`src/rtl/debounce_multi_if.sv`:
```
// Bundles the sample tick, the raw button inputs and the debounced level / edge
// outputs of debounce_multi into a single interface.
// The master modport is used by whoever drives the buttons and the tick.
// The slave modport is used by the debouncer itself.
interface debounce_multi_if #(
    parameter int CHANNELS = 3
);
    logic                tick;
    logic [CHANNELS-1:0] button;
    logic [CHANNELS-1:0] debounced;
    logic [CHANNELS-1:0] rise;
    logic [CHANNELS-1:0] fall;

    modport master (
        output tick,
        output button,
        input  debounced,
        input  rise,
        input  fall
    );

    modport slave (
        input  tick,
        input  button,
        output debounced,
        output rise,
        output fall
    );
endinterface : debounce_multi_if

```
`src/rtl/debounce_multi.sv`:
```
// Multi-channel push-button / switch debouncer.
//
// Each raw input passes through a two-flop synchroniser. A per-channel counter
// then qualifies the synchronised level. The counter advances only on clock
// edges where tick is high. The output flips after STABLE_CYCLES consecutive
// tick-qualified samples that all differ from the current output. Any single
// sample that agrees with the output discards the accumulated count.
//
// Optional feature, selected by the macro DEBOUNCE_EDGE_EN:
//   defined   : registered single-cycle rise/fall pulses, aligned with the
//               edge on which debounced changes.
//   undefined : rise/fall are tied to 0 and no edge registers exist.
module debounce_multi #(
    parameter int CHANNELS      = 3,
    parameter int STABLE_CYCLES = 8
) (
    input  logic             clk,
    input  logic             reset,   // asynchronous, active-low
    debounce_multi_if.slave  bus
);

    localparam int CNT_W = $clog2(STABLE_CYCLES + 1);

    // Terminal count: the sample that would make the run STABLE_CYCLES long.
    localparam logic [CNT_W-1:0] CNT_LAST = CNT_W'(STABLE_CYCLES - 1);

    logic [CHANNELS-1:0] sync1_q;
    logic [CHANNELS-1:0] sync2_q;
    logic [CHANNELS-1:0] deb_q;
    logic [CHANNELS-1:0] deb_d;
    logic [CNT_W-1:0]    cnt_q [CHANNELS];
    logic [CNT_W-1:0]    cnt_d [CHANNELS];

    // Two-flop synchroniser; runs every clock, independent of tick.
    // NOTE: sequential state uses non-blocking (<=) so that sync2_q takes the
    // old value of sync1_q. A blocking assignment would collapse the two
    // stages into one.
    always_ff @(posedge clk or negedge reset) begin
        if (!reset) begin
            sync1_q <= '0;
            sync2_q <= '0;
        end else begin
            sync1_q <= bus.button;
            sync2_q <= sync1_q;
        end
    end

    // Per-channel stability counter and level decision (next state).
    // NOTE: every output of this block is defaulted to its held value first.
    // That makes the "tick low" path complete and infers no latches.
    always_comb begin
        deb_d = deb_q;
        for (int i = 0; i < CHANNELS; i++) begin
            cnt_d[i] = cnt_q[i];
            if (bus.tick) begin
                if (sync2_q[i] == deb_q[i]) begin
                    // Agreement wipes any partial run of disagreeing samples.
                    cnt_d[i] = '0;
                end else if (cnt_q[i] == CNT_LAST) begin
                    // Run is complete: accept the new level and restart.
                    deb_d[i] = sync2_q[i];
                    cnt_d[i] = '0;
                end else begin
                    cnt_d[i] = cnt_q[i] + 1'b1;
                end
            end
        end
    end

    // Counter and debounced-level registers.
    // NOTE: the counter array is small control state, so it is reset
    // explicitly. A mid-count reset must discard partial progress.
    always_ff @(posedge clk or negedge reset) begin
        if (!reset) begin
            deb_q <= '0;
            for (int i = 0; i < CHANNELS; i++) begin
                cnt_q[i] <= '0;
            end
        end else begin
            deb_q <= deb_d;
            for (int i = 0; i < CHANNELS; i++) begin
                cnt_q[i] <= cnt_d[i];
            end
        end
    end

    assign bus.debounced = deb_q;

`ifdef DEBOUNCE_EDGE_EN
    logic [CHANNELS-1:0] rise_q;
    logic [CHANNELS-1:0] fall_q;
    logic [CHANNELS-1:0] rise_d;
    logic [CHANNELS-1:0] fall_d;

    // Edge detection on the pending level change.
    // The pulses land on the same edge as debounced and drop on the next one.
    assign rise_d =  deb_d & ~deb_q;
    assign fall_d = ~deb_d &  deb_q;

    // Edge pulse registers; updated every clock so a pulse never outlives one
    // cycle, even while tick is low.
    always_ff @(posedge clk or negedge reset) begin
        if (!reset) begin
            rise_q <= '0;
            fall_q <= '0;
        end else begin
            rise_q <= rise_d;
            fall_q <= fall_d;
        end
    end

    assign bus.rise = rise_q;
    assign bus.fall = fall_q;
`else
    // Edge outputs kept in the port list but unused in this build.
    assign bus.rise = '0;
    assign bus.fall = '0;
`endif

endmodule : debounce_multi

```
`src/flat_wrapper.sv`:
```
// flat-port wrapper written by rule: the top's interface ports become plain ports
module debounce_multi_flat 
#(
    parameter int CHANNELS      = 3,
    parameter int STABLE_CYCLES = 8
)
  (clk, reset, bus_tick, bus_button, bus_debounced, bus_rise, bus_fall);
  debounce_multi_if #(.CHANNELS(CHANNELS)) bus_i ();
  input  logic clk;
  input  logic reset;
  input wire logic [$bits(bus_i.tick)-1:0] bus_tick;
  input wire logic [$bits(bus_i.button)-1:0] bus_button;
  output wire logic [$bits(bus_i.debounced)-1:0] bus_debounced;
  output wire logic [$bits(bus_i.rise)-1:0] bus_rise;
  output wire logic [$bits(bus_i.fall)-1:0] bus_fall;
  assign bus_i.tick = bus_tick;
  assign bus_i.button = bus_button;
  assign bus_debounced = bus_i.debounced;
  assign bus_rise = bus_i.rise;
  assign bus_fall = bus_i.fall;
  debounce_multi #(.CHANNELS(CHANNELS), .STABLE_CYCLES(STABLE_CYCLES)) u_core (.clk(clk), .reset(reset), .bus(bus_i));
endmodule
```
`config.mk`:
```
export PLATFORM = asap7
export DESIGN_NAME = debounce_multi_flat
export DESIGN_NICKNAME = d
export VERILOG_FILES = /design/src/rtl/debounce_multi_if.sv /design/src/rtl/debounce_multi.sv /design/src/flat_wrapper.sv
export SDC_FILE = /design/constraint.sdc
export NUM_CORES = 1
export LEC_CHECK = 0
export BUFFER_PORTS_ARGS = -buffer_cell BUFx2_ASAP7_75t_R
export CAP_MARGIN = 20
export CORE_MARGIN = 2.5
export CORE_UTILIZATION = 56
export CORNER = WC
export CTS_CLUSTER_DIAMETER = 30
export DETAILED_ROUTE_END_ITERATION = 16
export PLACE_DENSITY = 0.79
export RECOVER_POWER = 100
export SLEW_MARGIN = 0
export SYNTH_ARGS = -nofsm -noshare
export SYNTH_HDL_FRONTEND = slang
export SYNTH_SLANG_ARGS = --single-unit
```
`constraint.sdc`:
```
# times in ps, capacitances in fF
create_clock -name clk -period 370 [get_ports clk]
set_input_delay 37 -clock clk [delete_from_list [all_inputs] [get_ports clk]]
set_output_delay 37 -clock clk [all_outputs]
set_load 0.5 [all_outputs]
```
`asap7_excerpts/config.mk`:
```
# From asap7/config.mk (excerpt)
# The design's config.mk overrides what is set with ?=.
export DONT_USE_CELLS          = *x1p*_ASAP7* *xp*_ASAP7*
export DONT_USE_CELLS          += SDF* ICG*
export PLACE_DENSITY ?= 0.60
export MIN_ROUTING_LAYER       ?= M2
export MIN_CLK_ROUTING_LAYER   ?= M4
export MAX_ROUTING_LAYER       ?= M7
```
`asap7_excerpts/tech.lef`:
```
# From asap7/lef/asap7_tech_1x_201209.lef (excerpt)
LAYER M2
  TYPE ROUTING ;
  DIRECTION HORIZONTAL ;
  WIDTH 0.018 ;
  PITCH 0.045 0.036 ;
END M2
LAYER M3
  TYPE ROUTING ;
  DIRECTION VERTICAL ;
  PITCH 0.036 ;
  WIDTH 0.018 ;
END M3
LAYER M4
  TYPE ROUTING ;
  DIRECTION HORIZONTAL ;
  PITCH 0.048 ;
  WIDTH 0.024 ;
END M4
LAYER M5
  TYPE ROUTING ;
  DIRECTION VERTICAL ;
  PITCH 0.048 ;
  WIDTH 0.024 ;
END M5
LAYER M6
  TYPE ROUTING ;
  DIRECTION HORIZONTAL ;
  PITCH 0.064 ;
  WIDTH 0.032 ;
END M6
LAYER M7
  TYPE ROUTING ;
  DIRECTION VERTICAL ;
  PITCH 0.064 ;
  WIDTH 0.032 ;
  TYPE ROUTING ;
  DIRECTION VERTICAL ;
END M7
# From asap7/lef/asap7sc7p5t_28_R_1x_220121a.lef (excerpt)
SITE asap7sc7p5t
  CLASS CORE ;
  SIZE 0.054 BY 0.270 ;
END asap7sc7p5t
```
`asap7_excerpts/setRC.tcl`:
```
# From asap7/setRC.tcl (excerpt)
# Resistance in kohm and capacitance in fF, per um of wire. Final timing uses extracted values instead.
set_layer_rc -layer M2 -resistance 4.62311E-02 -capacitance 1.84542E-01
set_layer_rc -layer M3 -resistance 3.63251E-02 -capacitance 1.53955E-01
set_layer_rc -layer M4 -resistance 2.03083E-02 -capacitance 1.89434E-01
set_layer_rc -layer M5 -resistance 1.93005E-02 -capacitance 1.71593E-01
set_layer_rc -layer M6 -resistance 1.18619E-02 -capacitance 1.76146E-01
set_layer_rc -layer M7 -resistance 1.25311E-02 -capacitance 1.47030E-01
set_wire_rc -signal -resistance 3.23151E-02 -capacitance 1.73323E-01
set_wire_rc -clock -resistance 5.13971E-02 -capacitance 1.44549E-01
```
`asap7_excerpts/cells.lib`:
```
/* Excerpt of the cell library that the flow read, with its values unchanged. Cells: for some kinds
   of gate, the type with the most total area after synthesis of run 1. It also covers part of the
   worst setup path after layout of run 1. Some of that path's arcs have their delay table, with
   only the index points near the path's slews and loads. Where several tables fit an arc's edges,
   the slowest sets its delay; tables that set no delay on this path are left out. All files have
   the units and conditions of the first. Everything else is left out. */
/* asap7/lib/NLDM/asap7sc7p5t_AO_RVT_SS_nldm_211120.lib.gz */
library (asap7sc7p5t_AO_RVT_SS_nldm_211120) {
  delay_model : table_lookup;
  capacitive_load_unit (1,ff);
  leakage_power_unit : "1pW";
  time_unit : "1ps";
  voltage_unit : "1V";
  nom_temperature : 100;
  nom_voltage : 0.63;
  operating_conditions (PVT_0P63V_100C) {
    process : 1;
    temperature : 100;
    voltage : 0.63;
  }
  cell (AOI21x1_ASAP7_75t_R) {
    area : 0.11664;
    leakage_power () {
      value : 1808.77;
    }
    pin (Y) {
      direction : output;
      function : "(!A1 * !B) + (!A2 * !B)";
    }
    pin (A1) {
      direction : input;
      capacitance : 1.02945;
    }
    pin (A2) {
      direction : input;
      capacitance : 0.885352;
    }
    pin (B) {
      direction : input;
      capacitance : 1.06635;
    }
  }
}
/* asap7/lib/NLDM/asap7sc7p5t_INVBUF_RVT_SS_nldm_220122.lib.gz */
library (asap7sc7p5t_INVBUF_RVT_SS_nldm_211120) {
  cell (BUFx2_ASAP7_75t_R) {
    area : 0.0729;
    leakage_power () {
      value : 1885.9;
    }
    pin (Y) {
      direction : output;
      function : "A";
    }
    pin (A) {
      direction : input;
      capacitance : 0.5065;
    }
  }
  cell (INVx1_ASAP7_75t_R) {
    area : 0.04374;
    leakage_power () {
      value : 707.158;
    }
    pin (Y) {
      direction : output;
      function : "!A";
    }
    pin (A) {
      direction : input;
      capacitance : 0.578766;
    }
  }
}
/* asap7/lib/NLDM/asap7sc7p5t_OA_RVT_SS_nldm_211120.lib.gz */
library (asap7sc7p5t_OA_RVT_SS_nldm_211120) {
  lu_table_template (delay_template_7x7_x1) {
    variable_1 : input_net_transition;
    variable_2 : total_output_net_capacitance;
  }
  cell (OA21x2_ASAP7_75t_R) {
    area : 0.10206;
    leakage_power () {
      value : 2495.68;
    }
    pin (Y) {
      direction : output;
      function : "(A1 * B) + (A2 * B)";
      timing () {
        related_pin : "B";
        timing_sense : positive_unate;
        timing_type : combinational;
        when : "(A1 * !A2)";
        cell_rise (delay_template_7x7_x1) {
          index_1 ("10, 20, 40, 80");
          index_2 ("1.44, 2.88");
          values ( \
            "32.7354, 38.5181", \
            "35.238, 41.0318", \
            "40.1875, 45.9779", \
            "48.4416, 54.4008" \
          );
        }
      }
    }
    pin (A1) {
      direction : input;
      capacitance : 0.513005;
    }
    pin (A2) {
      direction : input;
      capacitance : 0.542924;
    }
    pin (B) {
      direction : input;
      capacitance : 0.531608;
    }
  }
}
/* asap7/lib/NLDM/asap7sc7p5t_SEQ_RVT_SS_nldm_220123.lib */
library (asap7sc7p5t_SEQ_RVT_SS_nldm_220123) {
  lu_table_template (delay_template_7x7) {
    variable_1 : input_net_transition;
    variable_2 : total_output_net_capacitance;
  }
  cell (DFFASRHQNx1_ASAP7_75t_R) {
    area : 0.37908;
    leakage_power () {
      value : 4004.39;
    }
    pin (QN) {
      direction : output;
      function : "IQN";
      timing () {
        related_pin : "CLK";
        timing_sense : non_unate;
        timing_type : rising_edge;
        cell_fall (delay_template_7x7) {
          index_1 ("40, 80, 160");
          index_2 ("1.44, 2.88");
          values ( \
            "102.134, 116.347", \
            "113.186, 127.4", \
            "128.851, 143.06" \
          );
        }
      }
    }
    pin (CLK) {
      direction : input;
      capacitance : 0.433982;
    }
    pin (D) {
      direction : input;
      capacitance : 0.527811;
    }
    pin (RESETN) {
      direction : input;
      capacitance : 0.704025;
    }
    pin (SETN) {
      direction : input;
      capacitance : 1.02641;
    }
    ff (IQN,IQNN) {
      clear : "!SETN";
      clocked_on : "CLK";
      next_state : "!D";
      preset : "!RESETN";
    }
  }
}
/* asap7/lib/NLDM/asap7sc7p5t_SIMPLE_RVT_SS_nldm_211120.lib.gz */
library (asap7sc7p5t_SIMPLE_RVT_SS_nldm_211120) {
  lu_table_template (delay_template_7x7_x1) {
    variable_1 : input_net_transition;
    variable_2 : total_output_net_capacitance;
  }
  cell (NAND2x1_ASAP7_75t_R) {
    area : 0.08748;
    pin (Y) {
      direction : output;
      function : "(!A) + (!B)";
      timing () {
        related_pin : "B";
        timing_sense : negative_unate;
        timing_type : combinational;
        cell_fall (delay_template_7x7_x1) {
          index_1 ("20, 40, 80");
          index_2 ("1.44, 2.88");
          values ( \
            "17.3212, 23.6727", \
            "22.6604, 30.5918", \
            "29.4689, 40.4363" \
          );
        }
      }
    }
    pin (A) {
      direction : input;
      capacitance : 0.924899;
    }
    pin (B) {
      direction : input;
      capacitance : 0.924444;
    }
  }
  cell (XOR2x2_ASAP7_75t_R) {
    area : 0.16038;
    pin (Y) {
      direction : output;
      function : "(A * !B) + (!A * B)";
      timing () {
        related_pin : "A";
        timing_sense : negative_unate;
        timing_type : combinational;
        when : "B";
        cell_rise (delay_template_7x7_x1) {
          index_1 ("20, 40, 80, 160");
          index_2 ("1.44, 2.88");
          values ( \
            "52.5122, 58.5064", \
            "58.6494, 64.6361", \
            "67.591, 73.5733", \
            "80.065, 86.0556" \
          );
        }
      }
    }
    pin (A) {
      direction : input;
      capacitance : 0.847255;
    }
    pin (B) {
      direction : input;
      capacitance : 0.901156;
    }
  }
}
```
== Word-level counts from Yosys, hierarchy flattened ==
Cells that the tools add are included.
Word-level totals
  flip-flop bits (word level): 21
  word-level logic and storage cells: 29
Cells by class
  mux-type cells: 6
  reduce and logical (&&, ||, !) cells: 3
  eq/ne operators: 6
  add/sub/neg operators: 3
  bitwise gates (word level): 3
Operators with widths (number)
  two-way mux 4 bit: 6
  adder 4 x 1 -> 4 bit (second input constant): 3
  equality test 4 x 3 -> 1 bit (second input constant): 3
  AND reduction 3 bit: 3
  equality test 1 bit: 3
  NOT 1 bit: 3

== Logic depth before layout (Yosys ltp) ==
Gate-level depths: netlist of run 1.
  word-level depth: 3
  gate-level depth with buffers: 5

== Worst setup path before layout of run 1 ==
OpenSTA, ideal clock, no wires.
  kind: reg2reg
  from: reg u_core.deb_q[2] (netlist: u_core.bus.debounced[2])
  to: reg u_core.cnt_q[2] in the netlist's numbering
  data required time: 332.5 ps
  path slack: 98.3 ps
  stages on the path, launching flop included: 5
  arrival: 234.2 ps
  library setup time: 37.5 ps
  period minus slack after synthesis: 271.7 ps
  path through: DFFASRHQNx1 -> XOR2x2 -> INVx1 -> OA21x2 -> AOI21x1
Between the ends
  word-level cells in the longest chain between the ends: 2
RTL lines
  from (decl): RTL line debounce_multi.sv:29  | logic [CHANNELS-1:0] deb_q;
  from (signal assigned): RTL line debounce_multi.sv:75  | deb_q <= '0;
  from (signal assigned): RTL line debounce_multi.sv:80  | deb_q <= deb_d;
  equality test 1 bit: RTL line debounce_multi.sv:56  | if (sync2_q[i] == deb_q[i]) begin
  two-way mux 4 bit: RTL line debounce_multi.sv:56
  to (signal, indexed assignment): RTL line debounce_multi.sv:82  | cnt_q[i] <= cnt_d[i];
  to (decl): RTL line debounce_multi.sv:31  | logic [CNT_W-1:0] cnt_q [CHANNELS];
No other way between the ends.
A chain may end at the register's enable or synchronous reset.

== Worst setup path after layout of run 1 ==
  from: reg u_core.deb_q[2] (netlist: u_core.bus.debounced[2])
  to: reg u_core.cnt_q[1] in the netlist's numbering
Same word-level chain as after synthesis.

== Cells and area after synthesis of run 1, for the excerpt's cell types ==
Cells by type
  DFFASRHQNx1: number 21, area of all instances 7.961 µm²
  INVx1: number 16, area of all instances 0.700 µm²
  BUFx2: number 9, area of all instances 0.656 µm²
  AOI21x1: number 5, area of all instances 0.583 µm²
  OA21x2: number 5, area of all instances 0.510 µm²
  XOR2x2: number 3, area of all instances 0.481 µm²
  NAND2x1: number 2, area of all instances 0.175 µm²
  types not in the excerpt (16): number 33, area of all instances 3.237 µm²
  total: number 94, area of all instances 14.303 µm²

== Worst setup path after layout of run 1, arc by arc ==
Loads are pin plus wire capacitance. Wire resistance can move a delay away from a plain table lookup.
Launch
  kind: reg2reg
  clock arrival at the launching flip-flop: 67.9 ps
Arcs
  DFFASRHQNx1: arc CLK -> QN, edges rise -> fall, input wire delay 0.0 ps, input slew 51.1 ps, load capacitance 2.77 fF, cell delay 118.2 ps, output arrival 186.2 ps
  XOR2x2: arc A -> Y, edges fall -> rise, input wire delay 0.2 ps, input slew 59.2 ps, load capacitance 2.28 fF, cell delay 66.3 ps, output arrival 252.7 ps
  NAND2x1: arc B -> Y, edges rise -> fall, input wire delay 0.2 ps, input slew 26.3 ps, load capacitance 1.95 fF, cell delay 21.4 ps, output arrival 274.3 ps
  OAI21x1: arc A2 -> Y, edges fall -> rise, input wire delay 0.2 ps, input slew 31.9 ps, load capacitance 0.60 fF, cell delay 20.5 ps, output arrival 294.9 ps
  OA21x2: arc B -> Y, edges rise -> rise, input wire delay 0.0 ps, input slew 37.4 ps, load capacitance 0.86 fF, cell delay 37.2 ps, output arrival 332.2 ps
At the end point
  arrival: 332.3 ps
  data required time: 413.2 ps
  path slack: 80.9 ps

==> run_results.csv, run 1 <==
group,metric,value,unit
run_status,status,"complete, no violations",
pwr,seqPwrFrac,0.524,
placement,port-buffer-count,8,
pwr,p_int,0.0953,mW
worst_setup_path,r2r_start,"u_core.bus.debounced[2]",
pwr,p_per_area,8680,mW/mm²
floorplan,die_h,10.1,µm
route,drt_iter0_drc,9,
sta,setup_viol,0,
worst_setup_path,critical_path_class,"reg -> reg",
route,m2_length,84,µm
pwr,ir_drop,4.66,mV
worst_setup_path,crit_path_cell_trace,"XOR2x2 -> NAND2x1 -> OAI21x1 -> OA21x2",
yosys,synthesis.area,14.3,µm²
pwr,p_clk_frac,0.158,
final_layout,area_delta_synth_final,19.2,%
sta,worst_clock_skew,5.86,ps
yosys,ys_ff_latch,21,
route,routedWlPerCell,1.37,µm
yosys,synth_top_cells_by_count,"21 x DFFASRHQNx1, 16 x INVx1, 9 x BUFx2",
yosys,yosysWarnings,1,
sta,setup_slack,80.9,ps
yosys,yosysMostFrequentCell,"DFFASRHQNx1",
global_route,gr-total-overflow,0,
placement,dp_slack,73.9,ps
placement,hpwl,172,µm
route,ant_nets,0,
worst_setup_path,endpoint_kind,"flop",
worst_setup_path,crit_arrival,332,ps
clock_tree,postCtsResizedCells,0,
yosys,synthArstFlopShare,1.00,
global_route,track_usage,0.0287,
floorplan,start_util,0.627,
placement,gp_congestion,0.479,
worst_setup_path,slowest_stage,"DFFASRHQNx1",
hold_path,hold_path_startpoint,"bus_button[1]",
clock_tree,clkSlewWorstSetupHoldPaths,51,ps
worst_setup_path,max_stage_delay,118,ps
sta,grt_setup_unrepaired,"false",
route,wl_m4,29,µm
route,num_vias,862,
clock_tree,cts.sinks,21,
pwr,p_sw_frac,0.355,
worst_setup_path,worst_path_dominant_cell_family,"flip-flops",
floorplan,rows,17,
clock_tree,cts_max_path_buffers,2,
sta,tns,0,ps
global_route,grt_max_degree,22,
yosys,ys_seq_area_frac,0.557,
sta,timing.slew.headroom,0.587,
clock_tree,worstSkewPairLatency,68,ps
clock_tree,root_buffer,"BUFx2",
pwr,p_leak,132,nW
final_layout,antennaDiodeCount,0,
floorplan,die-area,101,µm²
sta,tightest_slew,132,ps
route,wl_m3,106,µm
sta,period_needed,289,ps
final_layout,nFillCells,104,
sta,clock.fmax,3460,MHz
worst_setup_path,required,413,ps
yosys,synth_area_leader_cell,"DFFASRHQNx1",
clock_tree,cts_max_level,1,
global_route,grt_pass1_wl,372,µm
final_layout,nets,136,
sta,slew_violations,0,
hold_path,hp-class,"in -> reg",
route,first_pass_iters,2,
floorplan,dieWidth,10.1,µm
yosys,synth_flop_cell,"DFFASRHQNx1",
floorplan,design.portCount,15,
sta,finalCritPeriodShare,0.781,
clock_tree,cts_hold_buf,7,
pwr,power.switching,0.0526,mW
route,vias_per_cell,5.29,
worst_setup_path,cp_num_buf_inv,0,
clock_tree,cts_tree,"done",
yosys,synth_cell_types,23,
route,drc,0,
floorplan,coreArea,22.8,µm²
yosys,synth_cells,94,
clock_tree,postCtsSetupBuffers,0,
job,maxCapViolCount,0,
yosys,synthesis.area_per_instance,0.152,µm²
yosys,yosys-top-cells-area,"DFFASRHQNx1 56%, INVx1 4.9%, BUFx2 4.6%",
global_route,grt_pass1_vias,853,
sta,hold_violations,0,
final_layout,drive_gt1_frac,0.240,
yosys,synth_top_area_share,0.557,
route,drt-total-wl,224,µm
worst_setup_path,cp-startpoint,"u_core.bus.debounced[2]",
pwr,p_comb_frac,0.318,
worst_setup_path,path_max_fanout,3,
clock_tree,cts_buffers,3,
worst_setup_path,worstSetupStartpointType,"flop",
-- placed cells by master, fill, tap and decap left out, types with 2 or more instances in the layout --
master,instances
BUFx2,20
NOR2x1,4
XOR2x2,3
OR3x1,3
NAND2x1,2
DFFASRHQNx1,21
TIELOx1,6
TIEHIx1,21
AOI21x1,5
OAI21x1,2
AND3x1,5
INVx1,16
AO21x1,5
AND4x1,3
OA21x2,5
OR4x1,2
-- flip-flops by register name, summed over array words and instances (netlist names) --
register and flops:
u_core.bus.debounced 3, u_core.sync2_q 3, u_core.sync1_q 3, u_core.cnt_q 12
-- per-stage QoR --
stage | instance area, µm² | hold slack (ps) | utilization | cells | total power [mW]
after CTS | 17.0 | 0.0784 | 0.744 | 162 | 0.148
after floorplan | 15.4 | 8.75 | - | 119 | 0.117
final | 17.0 | 13.2 | 0.747 | 163 | 0.148
after global placement | 16.2 | 43.8 | 0.709 | 151 | 0.123
after global routing | 17.0 | 7.72 | 0.747 | 163 | 0.154
after detailed placement | 16.2 | 44.0 | 0.709 | 151 | 0.125
-- layer usage --
layer,up-vias,GRT usage,share of wire
M2,488,0.0539,0.38
M4,7,0.0198,0.13
M1,338,-,-
M7,-,0,0
M6,0,0,0
M3,29,0.0569,0.47
M5,0,0.00978,0.018
-- logic make-up after synthesis --
group | after synthesis | share of synthesized area
xor gates and xnor gates | 3 | 0.0336
AOI/OAI and AO/OA | 20 | 0.151
DFF | 21 | 0.557
other | 2 | 0.00612
buffers and inverters | 27 | 0.109
and+or+nand+nor | 21 | 0.144
-- power groups by stage --
stage	Combinational (mW)	Clock (mW)	Sequential (mW)
floorplan	0.0428	0	0.0744
global route	0.0501	0.0254	0.0785
CTS	0.0469	0.0237	0.0773
global placement	0.0450	0	0.0782
finish	0.0470	0.0234	0.0776
detailed placement	0.0457	0	0.0788
-- tightest hold or removal path: stages --
cell	delay [ps]
BUFx2	24
BUFx2	26
BUFx2	26
-- path summary, 6_finish.rpt --
path	end	slack, ps	depth (start not counted)
max	u_core.cnt_q[1]	81	4
min	u_core.sync1_q[1]	13	3
max reg2reg	u_core.cnt_q[1]	81	4
min reg2reg	u_core.sync2_q[0]	67	1
max in group asynchronous	u_core.sync1_q[0]	309	3
min in group asynchronous	u_core.cnt_q[6]	22	3
-- area by class of cell --
type / instances / area [µm²] / area share
sequential: 21 / 7.96 / 0.467
multi-input combinational: 44 / 4.69 / 0.275
tie: 27 / 1.18 / 0.0693
timing repair buffer: 16 / 1.17 / 0.0684
tap: 34 / 0.991 / 0.0582
inverter: 17 / 0.758 / 0.0445
clock buffer: 4 / 0.292 / 0.0171
Power figures use the tool's default switching activity.
==> run 2: changes to the inputs <==
clock period = 290 ps   (was 370 ps; I/O delays follow)
==> run 2 against run 1 <==
- final cell count increased by 4.9%
- worst hold slack got worse by 7.8 ps
- register-to-register slack got worse by 64 ps
- combinational power increased by 58%
- sequential share of layout area decreased by 1.7 points
- setup slack got worse by 70 ps
- clock skew about the same
- total power increased by 34%
- core utilization increased by 2.8 points
- via count increased by 4.5%
- critical endpoint is now bus_debounced[2]
==> run_results.csv, run 2 (synthesized netlist as in run 1, its figures left out) <==
group,metric,value,unit
run_status,status,"complete, no violations",
route,wl_m4,34,µm
floorplan,start_util,0.627,
clock_tree,cts_max_level,1,
worst_setup_path,r2r_start,"u_core.sync2_q[2]",
pwr,ir_drop,5.55,mV
final_layout,area_delta_synth_final,23.6,%
route,drc,0,
final_layout,nFillCells,115,
placement,port-buffer-count,8,
final_layout,antennaDiodeCount,0,
clock_tree,root_buffer,"BUFx2",
floorplan,die_h,10.1,µm
clock_tree,cts_tree,"done",
route,wl_m3,103,µm
global_route,gr-total-overflow,0,
worst_setup_path,critical_path_class,"reg -> out",
worst_setup_path,cp_num_buf_inv,3,
clock_tree,cts_max_path_buffers,2,
final_layout,fin_cells,171,
clock_tree,cts_buffers,3,
route,first_pass_iters,2,
sta,setup_viol,0,
final_layout,drive_gt1_frac,0.285,
global_route,grt_max_degree,22,
floorplan,design.portCount,15,
clock_tree,clkSlewWorstSetupHoldPaths,50,ps
worst_setup_path,crit_path_end,"bus_debounced[2]",
worst_setup_path,path_max_fanout,2,
global_route,grt_pass1_wl,367,µm
route,drt-total-wl,228,µm
sta,clock.fmax,3580,MHz
route,ant_nets,0,
hold_path,hp-class,"in -> reg",
worst_setup_path,crit_path_cell_trace,"BUFx3 -> INVx1 -> BUFx3",
worst_setup_path,crit_arrival,250,ps
placement,place_inst,156,
worst_setup_path,cp_num_cells,3,
sta,timing.slew.headroom,0.578,
global_route,grt_pass1_vias,815,
worst_setup_path,ff2ff_path_depth,4,
clock_tree,cts.sinks,21,
final_layout,fin_util,0.776,
final_layout,nets,144,
route,m2_length,85,µm
global_route,track_usage,0.0286,
floorplan,rows,17,
sta,worst_clock_skew,5.86,ps
worst_setup_path,slowest_stage,"DFFASRHQNx1",
sta,hold_violations,0,
worst_setup_path,endpoint_kind,"output pin",
sta,slew_violations,0,
worst_setup_path,cpMostUsedCell,"BUFx3",
pwr,p_leak,145,nW
worst_setup_path,reg2reg_to,"u_core.cnt_q[1]",
sta,tightest_slew,135,ps
worst_setup_path,rrSetupSlack,16,ps
final_layout,final_common_cell,"BUFx2",
route,vias_per_cell,5.27,
floorplan,dieWidth,10.1,µm
sta,finalCritPeriodShare,0.963,
final_layout,top_register,"u_core.cnt_q",
floorplan,die-area,101,µm²
worst_setup_path,max_stage_delay,106,ps
route,num_vias,901,
floorplan,coreArea,22.8,µm²
placement,hpwl,173,µm
placement,gp_congestion,0.481,
worst_setup_path,required,261,ps
route,drt_iter0_drc,33,
final_layout,final_cell_mix,"24 x BUFx2, 21 x DFFASRHQNx1, 21 x TIEHIx1, 16 x INVx1, 6 x TIELOx1",
job,maxCapViolCount,0,
sta,whs,5.35,ps
clock_tree,worstSkewPairLatency,68,ps
pwr,p_per_area,11200,mW/mm²
worst_setup_path,cp-startpoint,"u_core.bus.debounced[2]",
worst_setup_path,worstSetupStartpointType,"flop",
route,routedWlPerCell,1.33,µm
sta,period_needed,279,ps
final_layout,largest_reg_flops,12,
worst_setup_path,worst_path_dominant_cell_family,"flip-flops",
-- run 2: cell count changes in the layout (fill, tap and decap cells not counted) --
cell / previous run / this run
BUFx2: 20 / 24
BUFx3: 0 / 4
-- run 2: area by class of cell --
| cell class | instances | area [µm²] | area share |
|---|---|---|---|
| Sequential cell | 21 | 7.96 | 0.450 |
| Multi-Input combinational cell | 44 | 4.69 | 0.265 |
| Timing Repair Buffer | 24 | 1.81 | 0.102 |
| Tie cell | 27 | 1.18 | 0.0668 |
| Tap cell | 34 | 0.991 | 0.0561 |
| Inverter | 17 | 0.758 | 0.0429 |
| Clock buffer | 4 | 0.292 | 0.0165 |
-- run 2: how the worst min path moves through the flow --
stage                        from                       to  slack [ps]  depth (start not counted)
CTS                 bus_button[2]        u_core.sync1_q[2]           2                          3
finish              bus_button[2]        u_core.sync1_q[2]           5                          3
global route        bus_button[2]        u_core.sync1_q[2]         0.9                          3
detailed placement  bus_button[2]        u_core.sync1_q[2]          36                          1
floorplan                   reset  u_core.bus.debounced[0]         0.8                          0
global placement    bus_button[1]        u_core.sync1_q[1]          36                          1
-- run 2: per-layer routing --
layer,track usage,part of all wire
M6,0,0
M2,0.0592,0.37
M7,0,0
M5,0.00978,0.022
M4,0.0214,0.15
M3,0.0508,0.45
-- run 2: timing repair --
item,4_1_cts,5_1_grt
hold buffers,8,1
gates resized for setup,0,4
endpoints found under the hold margin,24,1
setup buffers,0,2
endpoints found under the setup margin,0,2
-- run 2: worst reg2reg max path, stage delays in order, from the launching register on --
cell         delay [ps]
DFFASRHQNx1         105
XOR2x2               66
NAND2x1              22
OAI21x1              21
OA21x2               34
-- run 2: stage by stage --
step,power [mW],cell area (µm²),TNS [ps],setup WS (ps)
6_report,0.198,17.7,0,10.6
5_1_grt,0.206,17.7,-0.683,-0.621
2_1_floorplan,0.149,15.4,0,18.3
3_3_place_gp,0.162,16.5,0,24.3
4_1_cts,0.194,17.4,0,1.87
3_5_place_dp,0.164,16.5,0,19.1
-- run 2: power breakdown --
group	internal (mW)	switching (mW)	total [mW]
clock network	0.0109	0.0187	0.0297
registers	0.0784	0.0160	0.0944
logic	0.0400	0.0341	0.0742
total	0.129	0.0688	0.198
